File: config.mk
export PLATFORM = asap7
export DESIGN_NAME = seg_scan_monitor
export DESIGN_NICKNAME = d
export VERILOG_FILES = /design/src/rtl/seg_display_pkg.sv /design/src/rtl/seg_pattern_decode.sv /design/src/rtl/seg_scan_monitor.sv
export SDC_FILE = /design/constraint.sdc
export NUM_CORES = 1
export LEC_CHECK = 0
export BUFFER_PORTS_ARGS = -buffer_cell BUFx4_ASAP7_75t_R
export CORE_ASPECT_RATIO = 0.9
export CORE_MARGIN = 3
export CORE_UTILIZATION = 42
export CORNER = BC
export DETAILED_ROUTE_END_ITERATION = 6
export PLACE_DENSITY = 0.65
export SLEW_MARGIN = 5
export SYNTH_ARGS = -nofsm -noshare
export SYNTH_HDL_FRONTEND = slang
export SYNTH_SLANG_ARGS = --single-unit
File: constraint.sdc
# times in ps, capacitances in fF
create_clock -name clk -period 270 [get_ports clk]
set_clock_uncertainty 10 [all_clocks]
set_input_delay 27 -clock clk [delete_from_list [all_inputs] [get_ports clk]]
set_output_delay 27 -clock clk [all_outputs]
set_load 2 [all_outputs]
File: src/rtl/seg_display_pkg.sv
// Definitions shared by the 7-segment scan driver and the scan monitor:
// active-low segment patterns, the blank anode word and the monitor FSM states.
package seg_display_pkg;

    typedef enum logic [1:0] {
        SCAN_IDLE    = 2'd0,
        SCAN_SETTLE  = 2'd1,
        SCAN_CAPTURE = 2'd2,
        SCAN_HOLD    = 2'd3
    } scan_state_e;

    // Active-low cathode patterns, bit0 = segment a ... bit6 = segment g.
    localparam logic [6:0] SEG_0     = 7'h40;
    localparam logic [6:0] SEG_1     = 7'h79;
    localparam logic [6:0] SEG_2     = 7'h24;
    localparam logic [6:0] SEG_3     = 7'h30;
    localparam logic [6:0] SEG_4     = 7'h19;
    localparam logic [6:0] SEG_5     = 7'h12;
    localparam logic [6:0] SEG_6     = 7'h02;
    localparam logic [6:0] SEG_7     = 7'h78;
    localparam logic [6:0] SEG_8     = 7'h00;
    localparam logic [6:0] SEG_9     = 7'h10;
    localparam logic [6:0] SEG_A     = 7'h08;
    localparam logic [6:0] SEG_B     = 7'h03;
    localparam logic [6:0] SEG_C     = 7'h46;
    localparam logic [6:0] SEG_D     = 7'h21;
    localparam logic [6:0] SEG_E     = 7'h06;
    localparam logic [6:0] SEG_F     = 7'h0E;
    localparam logic [6:0] SEG_BLANK = 7'h7F;

    localparam int              MAX_DIGITS = 8;
    localparam logic [MAX_DIGITS-1:0] ANODE_IDLE = '1;

endpackage

File: src/rtl/seg_pattern_decode.sv
// Combinational reverse lookup of an active-low 7-segment pattern to a hex nibble.
// hit_o is low for any pattern outside the 16-entry table, including blank.
module seg_pattern_decode
    import seg_display_pkg::*;
(
    input  logic [6:0] pattern_i,
    output logic [3:0] nibble_o,
    output logic       hit_o
);

    always_comb begin
        nibble_o = 4'h0;
        hit_o    = 1'b1;
        case (pattern_i)
            SEG_0:   nibble_o = 4'h0;
            SEG_1:   nibble_o = 4'h1;
            SEG_2:   nibble_o = 4'h2;
            SEG_3:   nibble_o = 4'h3;
            SEG_4:   nibble_o = 4'h4;
            SEG_5:   nibble_o = 4'h5;
            SEG_6:   nibble_o = 4'h6;
            SEG_7:   nibble_o = 4'h7;
            SEG_8:   nibble_o = 4'h8;
            SEG_9:   nibble_o = 4'h9;
            SEG_A:   nibble_o = 4'hA;
            SEG_B:   nibble_o = 4'hB;
            SEG_C:   nibble_o = 4'hC;
            SEG_D:   nibble_o = 4'hD;
            SEG_E:   nibble_o = 4'hE;
            SEG_F:   nibble_o = 4'hF;
            default: hit_o    = 1'b0;
        endcase
    end

endmodule

File: src/rtl/seg_scan_monitor.sv
// Receive-side monitor for a multiplexed 7-segment display: settles, captures and decodes
// each scanned digit. Define SEG_SCAN_MONITOR_DP_EN to also capture decimal points.
module seg_scan_monitor
    import seg_display_pkg::*;
#(
    parameter int         NUM_DIGITS    = 8,
    parameter int         SETTLE_CYCLES = 16,
    parameter logic [7:0] DIGIT_MASK    = 8'h03
) (
    input  logic                    clk,
    input  logic                    reset_n,
    input  logic [NUM_DIGITS-1:0]   anode,
    input  logic [6:0]              cathode,
    input  logic                    dp,
    output logic [4*NUM_DIGITS-1:0] digits,
    output logic [NUM_DIGITS-1:0]   digit_valid,
    output logic [NUM_DIGITS-1:0]   illegal_seg,
    output logic [NUM_DIGITS-1:0]   dp_out,
    output logic                    frame_done,
    output logic                    scan_error
);

    localparam logic [1:0] ST_IDLE    = SCAN_IDLE;
    localparam logic [1:0] ST_SETTLE  = SCAN_SETTLE;
    localparam logic [1:0] ST_CAPTURE = SCAN_CAPTURE;
    localparam logic [1:0] ST_HOLD    = SCAN_HOLD;

    localparam logic [15:0]           CNT_LAST = 16'(SETTLE_CYCLES - 1);
    localparam logic [NUM_DIGITS-1:0] MASK     = DIGIT_MASK[NUM_DIGITS-1:0];
    localparam logic [NUM_DIGITS-1:0] BLANK    = ANODE_IDLE[NUM_DIGITS-1:0];

`ifdef SEG_SCAN_MONITOR_DP_EN
    localparam int WORD_W = NUM_DIGITS + 8;
`else
    localparam int WORD_W = NUM_DIGITS + 7;
`endif

    logic [WORD_W-1:0]       word_in;
    logic [WORD_W-1:0]       sync1_q;
    logic [WORD_W-1:0]       sync2_q;
    logic [NUM_DIGITS-1:0]   s_anode;
    logic [6:0]              s_cathode;
    logic                    s_dp;
    logic [NUM_DIGITS-1:0]   low;
    logic                    stable, blank, one_low, multi_low;
    logic [1:0]              state_q, state_d;
    logic [15:0]             cnt_q, cnt_d;
    logic [3:0]              dec_nibble;
    logic                    dec_hit;
    logic [4*NUM_DIGITS-1:0] digits_q, digits_d;
    logic [NUM_DIGITS-1:0]   valid_q, valid_d;
    logic [NUM_DIGITS-1:0]   illegal_q, illegal_d;
    logic [NUM_DIGITS-1:0]   dp_q, dp_d;
    logic [NUM_DIGITS-1:0]   set_q, set_d;
    logic                    frame_q, frame_d;
    logic                    scan_err_q, scan_err_d;

`ifdef SEG_SCAN_MONITOR_DP_EN
    assign word_in = {dp, cathode, anode};
    assign s_dp    = sync2_q[NUM_DIGITS+7];
`else
    logic unused_dp;
    assign unused_dp = dp;
    assign word_in   = {cathode, anode};
    assign s_dp      = 1'b1;
`endif

    assign s_anode   = sync2_q[NUM_DIGITS-1:0];
    assign s_cathode = sync2_q[NUM_DIGITS+6:NUM_DIGITS];
    // The newest synchronized sample is compared with the one before it.
    assign stable    = (sync1_q == sync2_q);
    assign blank     = (s_anode == BLANK);
    assign low       = ~s_anode;
    assign one_low   = (low != '0) && ((low & (low - 1'b1)) == '0);
    assign multi_low = (low != '0) && !one_low;

    seg_pattern_decode u_decode (
        .pattern_i (s_cathode),
        .nibble_o  (dec_nibble),
        .hit_o     (dec_hit)
    );

    always_comb begin
        if (!stable)
            cnt_d = '0;
        else if (cnt_q != 16'hFFFF)
            cnt_d = cnt_q + 16'd1;
        else
            cnt_d = cnt_q;
    end

    always_comb begin
        state_d = state_q;
        case (state_q)
            ST_IDLE:    if (!blank) state_d = ST_SETTLE;
            ST_SETTLE: begin
                if (blank)
                    state_d = ST_IDLE;
                else if (stable && cnt_q == CNT_LAST)
                    state_d = ST_CAPTURE;
            end
            ST_CAPTURE: state_d = stable ? ST_HOLD : ST_SETTLE;
            default:    if (!stable) state_d = blank ? ST_IDLE : ST_SETTLE;
        endcase
    end

    always_comb begin
        digits_d   = digits_q;
        valid_d    = valid_q;
        illegal_d  = illegal_q;
        dp_d       = dp_q;
        set_d      = set_q;
        frame_d    = 1'b0;
        scan_err_d = 1'b0;
        if (state_q == ST_CAPTURE) begin
            if (one_low) begin
                for (int i = 0; i < NUM_DIGITS; i++) begin
                    if (low[i]) begin
                        if (dec_hit)
                            digits_d[4*i +: 4] = dec_nibble;
                        valid_d[i]   = dec_hit;
                        illegal_d[i] = !dec_hit;
`ifdef SEG_SCAN_MONITOR_DP_EN
                        dp_d[i]      = !s_dp;
`endif
                    end
                end
                set_d = set_q | low;
                if ((set_d & MASK) == MASK) begin
                    frame_d = 1'b1;
                    set_d   = '0;
                end
            end else if (multi_low) begin
                scan_err_d = 1'b1;
            end
        end
    end

    always_ff @(posedge clk or negedge reset_n) begin
        if (!reset_n) begin
            sync1_q    <= '0;
            sync2_q    <= '0;
            state_q    <= ST_IDLE;
            cnt_q      <= '0;
            digits_q   <= '0;
            valid_q    <= '0;
            illegal_q  <= '0;
            dp_q       <= '0;
            set_q      <= '0;
            frame_q    <= 1'b0;
            scan_err_q <= 1'b0;
        end else begin
            sync1_q    <= word_in;
            sync2_q    <= sync1_q;
            state_q    <= state_d;
            cnt_q      <= cnt_d;
            digits_q   <= digits_d;
            valid_q    <= valid_d;
            illegal_q  <= illegal_d;
            dp_q       <= dp_d;
            set_q      <= set_d;
            frame_q    <= frame_d;
            scan_err_q <= scan_err_d;
        end
    end

    assign digits      = digits_q;
    assign digit_valid = valid_q;
    assign illegal_seg = illegal_q;
    assign dp_out      = dp_q;
    assign frame_done  = frame_q;
    assign scan_error  = scan_err_q;

endmodule
After elaboration in Yosys (flattened, before gate mapping)
Index checks and enable logic that the tools add are counted.

operators by class
  $add $sub $neg = 2
  equal/unequal tests = 26
  multiplexer cells = 18
  bitwise operators = 3
  reductions and logical operators = 28

operators with widths
  kind                                                  count
  case mux 4 bit (15 select lines)                      1
  2-to-1 mux 16 bit                                     2
  AND reduction 4 bit                                   8
  equality test 7 bit, second input constant            4
  AND reduction 3 bit                                   9
  equality test 7 x 5 -> 1 bit, second input constant   3
  equality test 7 x 6 -> 1 bit, second input constant   3
  adder 16 x 1 -> 16 bit, second input constant         1
  equality test 16 x 4 -> 1 bit, second input constant  1
  != test 16 bit, second input constant                 1
  OR reduction 16 bit                                   1
  equality test 15 bit                                  1
  equality test 7 x 2 -> 1 bit, second input constant   2
  equality test 7 x 4 -> 1 bit, second input constant   2
  2-to-1 mux 2 bit                                      5
  bitwise AND 8 bit                                     1
  equality test 8 bit, second input constant            1
  zero test 8 bit                                       1
  2-to-1 mux 1 bit                                      8
  2-to-1 mux 8 bit                                      1
  NOT 8 bit                                             1
  bitwise OR 8 bit                                      1
  nonzero test 8 bit                                    1
  subtractor 8 x 1 -> 8 bit, second input constant      1
  13 further kinds                                      17

word-level totals
  flip-flop bits (word level) = 106
  output and inout port bits = 58
  logic and storage cells = 108

Longest topological paths before layout
Gate-level depths: netlist (run 1).

  depth after elaboration = 10
  gate-level depth with buffers = 9
  depth with buffers taken out = 6

Hierarchy
Synthesis (run 1) repeated with hierarchy kept, for this count alone.

unflattened totals
  cell total of the unflattened synthesis = 485
  area total of the unflattened synthesis = 71.223 um^2

modules (own cells, without submodules)
  module              times used  cells each  area each (um^2)  seq. area each (um^2)
  seg_scan_monitor    1           434         66.222            37.908
  seg_pattern_decode  1           51          5.001             0.000

Least setup slack after synthesis (run 1)
No wires, ideal clock.

  path type = reg-to-reg
  start point = register cnt_q[0]
  end point = register cnt_q[5]
  library setup time = 14.7 ps
  arrival time = 263.2 ps
  path slack = -17.9 ps
  cell stages (with the launch flop) = 8
  buffers on the path = 1
  period minus slack after synthesis = 287.9 ps
  cells stage by stage = DFFASRHQNx1 OR4x2 OR4x2 OR5x1 OR4x2 NOR3x2 BUFx6f OA21x2

between the ends
  longest elaborated chain between the ends = 3
  elaborated cells on any way between the ends = 5
  those cells by class = add/sub (1); eq/ne (2); mux (2)

ends and longest elaborated chain
  what                    line                     text
  from (decl)             seg_scan_monitor.sv:47   logic [15:0] cnt_q, cnt_d;
  from (signal assigned)  seg_scan_monitor.sv:156  cnt_q <= cnt_d;
  adder 16 x 1 -> 16 bit  seg_scan_monitor.sv:87   cnt_d = cnt_q + 16'd1;
  2-to-1 mux 16 bit       seg_scan_monitor.sv:86   else if (cnt_q != 16'hFFFF)
  2-to-1 mux 16 bit       seg_scan_monitor.sv:84   if (!stable)

Parallel ways exist; a longest one is shown, timed or not. The select of a mux whose other input is x is not followed.
A chain may end at the register's enable or synchronous reset.

Final worst setup path (run 1)
  start point = register sync2_q[13]
  end point = register valid_q[6] (netlist: digit_valid[6])

between the ends
  longest elaborated chain between the ends = 3
  elaborated cells on any way between the ends = 18
  those cells by class = eq/ne (15); mux (1); reduce/logical (2)

ends and longest elaborated chain
  what                                         line                      text
  from (decl)                                  seg_scan_monitor.sv:40    logic [WORD_W-1:0] sync2_q;
  from (signal assigned)                       seg_scan_monitor.sv:154   sync2_q <= sync1_q;
  equality test 7 bit (tied with other cells)  seg_pattern_decode.sv:14  case (pattern_i)
  OR reduction 16 bit (no source line) (*)     -
  2-to-1 mux 1 bit (*)                         seg_pattern_decode.sv:14
  to (signal assigned)                         seg_scan_monitor.sv:158   valid_q <= valid_d;
  to (decl)                                    seg_scan_monitor.sv:51    logic [NUM_DIGITS-1:0] valid_q, valid_d;

Mark *: on every way between the ends. The rest lies on a longest branch, timed or not.

==> results.txt, run 1 <==
Status: finished, final reports clean
# rows: 45
Die height: 18.7 um
Drt drc: 0
IO Pins: 76
Final period util: 0.985
DRT iter0 DRCs: 80
Yosys reg bits: 100
Die X-Extent: 20.1 um
Clock tree buffer depth: 2
Period minus WS final: 266 ps
Overall Global Routing Usage: 0.0483
Endpoints failing hold: 0
Largest net degree at the start of global routing: 101
Max Cap Viol: 0
Final HPWL DP: 1.12 mm
Hold depth: 4
H-tree levels: 3
Worst path depth: 7
Static Leak: 49.2 nW
CTS tree: done
R2R cell count: 7
CTS-repair resized insts: 0
Placed cells: 734
Total grt overflow: 0
Largest stage delay, worst path: 67 ps
Post-route ant nets: 0
RSZ-0062 raised after global routing: no
WL/cell: 1.86 um
Nets: 722
Num CTS Buffers: 9
CTS Sinks: 100
Syn avg cell area: 0.155 um^2
CP top delay family: simple AND/OR/NAND/NOR gates
Max Clock Freq: 3760 MHz
Top post-synthesis cells by count: DFFASRHQNx1, INVx1, OA21x2, BUFx2, OR3x1
Crit path launch type: flop
Non-Filler Instances: 799
Worst Max-Slew Pin Slew: 230 ps
Post-Syn Area: 74.8 um^2
Initial Utilization: 0.440
Ranking of synthesized cells by area: DFFASRHQNx1, OA21x2, INVx1
Slowest cell on the critical path: DFFASRHQNx1
CP Cell Sequence: NOR3x1 -> AND5x1 -> NOR2x1 -> AND4x1 -> BUFx6f -> NAND2x1 -> OA21x2
Cells after Synth: 482
Ys flop type: DFFASRHQNx1
Final Wtd Congestion: 0.547
Core area: 170 um^2
Die ar.: 374 um^2
Yosys Warn Count: 1
Critical Path Fanout Max: 27
Antenna cells: 0
Hold Crit Class: in -> reg
Max VDD drop: 0.00391 V
Share of the synthesized area in the top cell type: 0.507
Slew headroom: 0.282
Area grow syn2layout: 25.6%
WP data required: 298 ps
Avg Vias per Cell: 6.28
TritonRoute pass-1 iters: 3
Most common cell in the netlist: DFFASRHQNx1
Clock Tree Root: BUFx4
IO buf count: 66
First-pass GRT wire length: 2.34 mm
Vias: 5018
Critical Path Sink Type: flop
Critical path data arrival time: 294 ps
Utilization after layout: 0.552
Total power: 775 uW
Worst-Skew Late Latency: 52 ps
Bufs and invs on worst path: 1
Sequential area share after synthesis: 0.507
Kind of critical path: reg -> reg
Final Max Tran Viols: 0
Final wirelength: 1.49 mm
Vias in the first global route: 4604
Area leader, netlist: DFFASRHQNx1
Count of different cell masters after synthesis: 35
Clock slew at reported path FFs: 24 ps
Setup violations, final: 0
Post-synth ARST share: 1.00
PwrDens: 8260 nW/um^2
Share of cells above drive strength 1: 0.398
==> cells in the final DEF, fill, tap and decap left out, types with 5 or more instances in the layout <==
| master | n |
|---|---|
| DFFASRHQNx1 | 100 |
| TIEHIx1 | 100 |
| INVx1 | 88 |
| BUFx4 | 75 |
| OA21x2 | 53 |
| BUFx2 | 46 |
| BUFx3 | 25 |
| OR3x1 | 22 |
| AOI21x1 | 18 |
| XNOR2x2 | 15 |
| AO211x2 | 14 |
| AND3x1 | 13 |
| NAND2x1 | 12 |
| AND4x1 | 12 |
| XOR2x2 | 11 |
| OR2x2 | 10 |
| AND2x2 | 9 |
| AO21x1 | 8 |
| OAI21x1 | 8 |
| TIELOx1 | 8 |
| NOR2x1 | 7 |
| AND5x1 | 7 |
| OR4x1 | 5 |
| OR5x1 | 5 |
| AOI211x1 | 5 |
==> timing repair <==
| action | in CTS | in global routing |
|---|---|---|
| endpoints found under the hold margin | 16 | 0 |
| setup endpoints to repair | 0 | 4 |
| hold buffers | 46 | 0 |
| setup buffers | 0 | 3 |
==> layer usage <==
metal,part of all wire,GRT usage,up-vias,routed length [um]
M1,-,-,1927,-
M2,0.41,0.108,2825,610
M3,0.47,0.0926,233,698
M4,0.094,0.0220,33,139
M5,0.025,0.0129,0,37
M6,0,0,0,0
M7,0,0,-,0
==> sequential cells by signal (all words and copies together), names as in the netlist <==
signal / count
cnt_q: 16
digits: 32
sync1_q: 15
digit_valid: 8
sync2_q: 15
illegal_seg: 8
frame_done: 1
state_q: 2
set_q: 2
scan_error: 1
==> worst min-delay path, stage by stage <==
cell and delay [ps]:
BUFx2 10, BUFx2 12, BUFx4 17, BUFx2 13
==> area by class of cell <==
class	instances	area (um^2)
Tie cell	108	4.72
Clock buffer	9	0.919
Multi-Input combinational cell	257	30.2
Inverter	88	3.85
Timing Repair Buffer	140	12.7
Sequential cell	100	37.9
Tap cell	90	2.62
Fill cell	824	76.0
Clock inverter	7	0.919
==> where the power goes <==
| group | switching, mW | internal [mW] | leakage (nW) |
|---|---|---|---|
| logic | 0.0579 | 0.0468 | 37.5 |
| clock network | 0.208 | 0.102 | 1.24 |
| registers | 0.0118 | 0.349 | 10.5 |
==> final timing paths <==
check                                  from              to  slack [ps]
min in group asynchronous           reset_n      digits[15]           3
worst max register to register  sync2_q[13]  digit_valid[6]           4
worst min-delay path             cathode[6]     sync1_q[14]           3
worst min register to register   sync1_q[2]      sync2_q[2]          24
worst max-delay path            sync2_q[13]  digit_valid[6]           4
max in group asynchronous           reset_n      sync2_q[9]         184
==> per-stage QoR <==
step	hold WS (ps)	worst slack [ps]	area, um^2	setup TNS [ps]
2_1_floorplan	0.0965	-11.8	79.4	-118
3_5_place_dp	23.4	14.5	88.4	0
3_3_place_gp	23.3	14.5	88.4	0
6_report	3.01	3.93	93.9	0
5_1_grt	0.0806	3.10	93.9	0
4_1_cts	0.208	10.1	93.6	0
==> cell families after synthesis <==
group,share of synthesized area
AOI/OAI and AO/OA,0.195
adders and majority gates,0.00176
buffers and inverters,0.0876
other,0.00117
and+or+nand+nor,0.152
xor gates and xnor gates,0.0558
DFF,0.507
Note: power is estimated with default switching activity, not from simulation.
==> run 2: changes to the inputs <==
- RECOVER_POWER: not set -> 25
==> results.txt, run 2 (synthesized netlist as in run 1, its figures left out) <==
# rows: 45
Clock slew at reported path FFs: 24 ps
Overall Global Routing Usage: 0.0483
Largest stage delay, worst path: 67 ps
Multi-input gate area: 30.2 um^2
Critical Path Sink Type: flop
Drt drc: 0
Max Clock Freq: 3760 MHz
Die height: 18.7 um
TritonRoute pass-1 iters: 3
Slowest cell on the critical path: DFFASRHQNx1
Final wirelength: 1.49 mm
Antenna cells: 0
Worst Max-Slew Pin Slew: 354 ps
Clock Tree Root: BUFx4
Avg Vias per Cell: 6.28
Period minus WS final: 266 ps
Area grow syn2layout: 25.5%
Endpoints failing hold: 0
Total grt overflow: 0
WL/cell: 1.86 um
IO Pins: 76
WP data required: 298 ps
Share of cells above drive strength 1: 0.398
Die X-Extent: 20.1 um
Utilization after layout: 0.552
FILL cells: 825
Core area: 170 um^2
Critical path data arrival time: 294 ps
IO buf count: 66
Pre-CTS setup slack: 14.5 ps
H-tree levels: 3
Bufs and invs on worst path: 1
Static Leak: 49.2 nW
Setup WS post-layout: 3.93 ps
Die ar.: 374 um^2
Initial Utilization: 0.440
CTS-repair resized insts: 0
Kind of critical path: reg -> reg
Max VDD drop: 0.00391 V
Status: complete, but fails checks
Slew headroom: -0.106
Post-route ant nets: 0
Final Max Tran Viols: 75
CTS Sinks: 100
Violated checks: capacitance limit, slew limit
Clock tree buffer depth: 2
Hold_ws: 3.01 ps
Final Wtd Congestion: 0.547
CP top delay family: simple AND/OR/NAND/NOR gates
Critical Path Fanout Max: 27
Most frequent cells in the layout: DFFASRHQNx1, TIEHIx1, INVx1
Num CTS Buffers: 9
Final HPWL DP: 1.12 mm
Setup violations, final: 0
Max Cap Viol: 1
First-pass GRT wire length: 2.34 mm
Max FFs per register: 32
Nets: 722
Worst-Skew Late Latency: 52 ps
PwrDens: 8260 nW/um^2
RSZ-0062 raised after global routing: no
Vias in the first global route: 4604
Hold Crit Class: in -> reg
DRT iter0 DRCs: 80
CP Cell Sequence: NOR3x1 -> AND5x1 -> NOR2x1 -> AND4x1 -> BUFx6f -> NAND2x1 -> OA21x2
Storage element area: 37.9 um^2
Largest net degree at the start of global routing: 101
Final period util: 0.985
CTS tree: done
Crit path launch type: flop
Vias: 5018
[run 2: worst min-delay path, cell delays in order]
cell,delay [ps]
BUFx2,10
BUFx2,12
BUFx4,17
BUFx2,13
[run 2: metrics by stage]
step	TNS [ps]	cell area, um^2	total power [mW]	instances
floorplan	-118	79.4	0.437	588
global placement	0	88.4	0.459	734
detailed placement	0	88.4	0.460	734
CTS	0	93.6	0.778	796
global route	0	93.9	0.802	799
finish	0	93.9	0.776	799
[run 2: layout make-up]
type | count | area share
Inverter | 88 | 0.0410
Tie cell | 108 | 0.0503
Clock inverter | 7 | 0.00979
Timing Repair Buffer | 140 | 0.135
Multi-Input combinational cell | 257 | 0.322
Tap cell | 90 | 0.0280
Sequential cell | 100 | 0.404
Clock buffer | 9 | 0.00979
[run 2: metal layers]
metal | wire length (um) | vias to the layer above | track usage
M7 | 0 | - | 0
M6 | 0 | 0 | 0
M5 | 37 | 0 | 0.0129
M4 | 139 | 33 | 0.0220
M3 | 698 | 233 | 0.0926
M2 | 610 | 2825 | 0.108
M1 | - | 1927 | -
[run 2: worst paths after layout]
check | from | endpoint | slack [ps] | cells after the start
max | sync2_q[13] | digit_valid[6] | 4 | 7
min | cathode[6] | sync1_q[14] | 3 | 4
max reg2reg | sync2_q[13] | digit_valid[6] | 4 | 7
min reg2reg | sync1_q[2] | sync2_q[2] | 24 | 1
max in group asynchronous | reset_n | sync2_q[9] | 132 | 2
min in group asynchronous | reset_n | digits[15] | 37 | 2
[run 2: what timing repair did]
item | in CTS | in global routing
endpoints found under the setup margin | 0 | 4
hold buffers | 46 | 0
hold endpoints to repair | 16 | 0
setup buffers | 0 | 3
[run 2: report_power, final]
part / leakage [nW] / internal (mW) / switching (mW)
clock network: 1.24 / 0.102 / 0.208
registers: 10.5 / 0.350 / 0.0118
logic: 37.4 / 0.0466 / 0.0579
total: 49.2 / 0.498 / 0.277
==> run 3: changes to the inputs <==
- CORE_MARGIN: 3 -> 2
==> results.txt, run 3 (synthesized netlist as in run 1, its figures left out) <==
Nets: 736
Critical Path Fanout Max: 16
Crit path launch type: flop
Antenna cells: 0
Die height: 16.7 um
FILL cells: 854
Bufs and invs on worst path: 2
Worst Max-Slew Pin Slew: 120 ps
CP top delay family: simple AND/OR/NAND/NOR gates
Worst-Skew Late Latency: 51 ps
Vias in the first global route: 4713
Final wirelength: 1.45 mm
IO buf count: 66
Internal: 505 uW
Clk pwr share: 0.405
Share of cells above drive strength 1: 0.411
Clock Tree Root: BUFx4
Static Leak: 49.9 nW
Initial Utilization: 0.430
Largest net degree at the start of global routing: 38
Seq pwr share: 0.458
WP data required: 297 ps
Clock slew at reported path FFs: 23 ps
PwrDens: 8310 nW/um^2
Total power: 792 uW
Kind of critical path: reg -> reg
Max FFs per register: 32
Area grow syn2layout: 27.4%
Switching Share: 0.362
Critical Path Sink Type: flop
Overall Global Routing Usage: 0.0588
Post-route ant nets: 0
Max Clock Freq: 3830 MHz
Clock tree buffer depth: 2
Slowest cell on the critical path: DFFASRHQNx1
Largest stage delay, worst path: 61 ps
Final period util: 0.967
Die ar.: 301 um^2
Drt drc: 0
WL/cell: 1.78 um
CP Cell Sequence: BUFx3 -> XNOR2x2 -> AND4x1 -> AND5x1 -> AND5x1 -> BUFx3 -> AND3x1
RSZ-0062 raised after global routing: no
Utilization after layout: 0.548
DRT iter0 DRCs: 150
# rows: 46
Most frequent cells in the layout: DFFASRHQNx1, TIEHIx1, INVx1
Max Cap Viol: 0
First-pass GRT wire length: 2.33 mm
P_sw: 287 uW
Core area: 174 um^2
Critical path data arrival time: 288 ps
Period minus WS final: 261 ps
TritonRoute pass-1 iters: 4
Num CTS Buffers: 9
IO Pins: 76
Die X-Extent: 18.1 um
Setup violations, final: 0
Total grt overflow: 0
H-tree levels: 3
Status: finished, final reports clean
Hold_ws: 3.55 ps
CTS Sinks: 100
Final HPWL DP: 1.09 mm
Max VDD drop: 0.00436 V
Endpoints failing hold: 0
Comb pwr share: 0.137
Avg Vias per Cell: 6.23
Vias: 5075
Slew headroom: 0.626
CTS tree: done
Hold Crit Class: in -> reg
Final Wtd Congestion: 0.548
Final Max Tran Viols: 0
-- run 3: metal layers --
layer	vias to the layer above	global-route usage	routed length [um]
M1	1954	-	-
M2	2838	0.139	601
M3	243	0.115	706
M4	40	0.0220	113
M5	0	0.0109	27
M6	0	0	0
M7	-	0	0
-- run 3: repair_timing --
item	in CTS	in global routing
endpoints found under the setup margin	0	10
hold buffers	48	5
endpoints found under the hold margin	51	5
resized for setup	0	1
setup buffers	0	10
-- run 3: through the flow --
step | setup TNS (ps) | instance area, um^2 | setup WS [ps] | cells
after global routing | 0 | 95.3 | 2.30 | 815
final | 0 | 95.3 | 8.85 | 815
after detailed placement | 0 | 88.4 | 13.5 | 736
after global placement | 0 | 88.4 | 16.1 | 736
after CTS | 0 | 94.1 | 8.65 | 800
after floorplan | -118 | 79.4 | -11.8 | 588
-- run 3: path summary, 6_finish.rpt --
path,cells past startpoint,slack (ps),end,startpoint
worst max-delay path,7,9,cnt_q[14],sync2_q[3]
worst min-delay path,4,4,sync1_q[11],cathode[3]
worst max register to register,7,9,cnt_q[14],sync2_q[3]
worst min register to register,1,25,sync2_q[0],sync1_q[0]
max in group asynchronous,4,195,cnt_q[15],reset_n
min in group asynchronous,4,18,digits[14],reset_n
-- run 3: worst min-delay path: cells and delay by family --
family / cells / cell delay (ps)
buffers and inverters: 4 / 51
-- run 3: final cells by class --
| cell class | instances | area (um^2) | area share |
|---|---|---|---|
| well taps | 92 | 2.68 | 0.0282 |
| clock inverters | 7 | 1.21 | 0.0127 |
| multi-input cells | 257 | 30.3 | 0.318 |
| repair buffers | 154 | 13.7 | 0.144 |
| clock buffers | 9 | 0.919 | 0.00964 |
| tie cells | 108 | 4.72 | 0.0496 |
| inverters | 88 | 3.85 | 0.0404 |
| flip-flops and latches | 100 | 37.9 | 0.398 |
-- run 3: power groups by stage --
stage	clock (mW)	sequential (mW)	combinational [mW]
final	0.321	0.363	0.108
after global placement	0	0.374	0.0857
after global routing	0.342	0.363	0.115
after detailed placement	0	0.374	0.0865
after CTS	0.327	0.363	0.101
after floorplan	0	0.366	0.0705
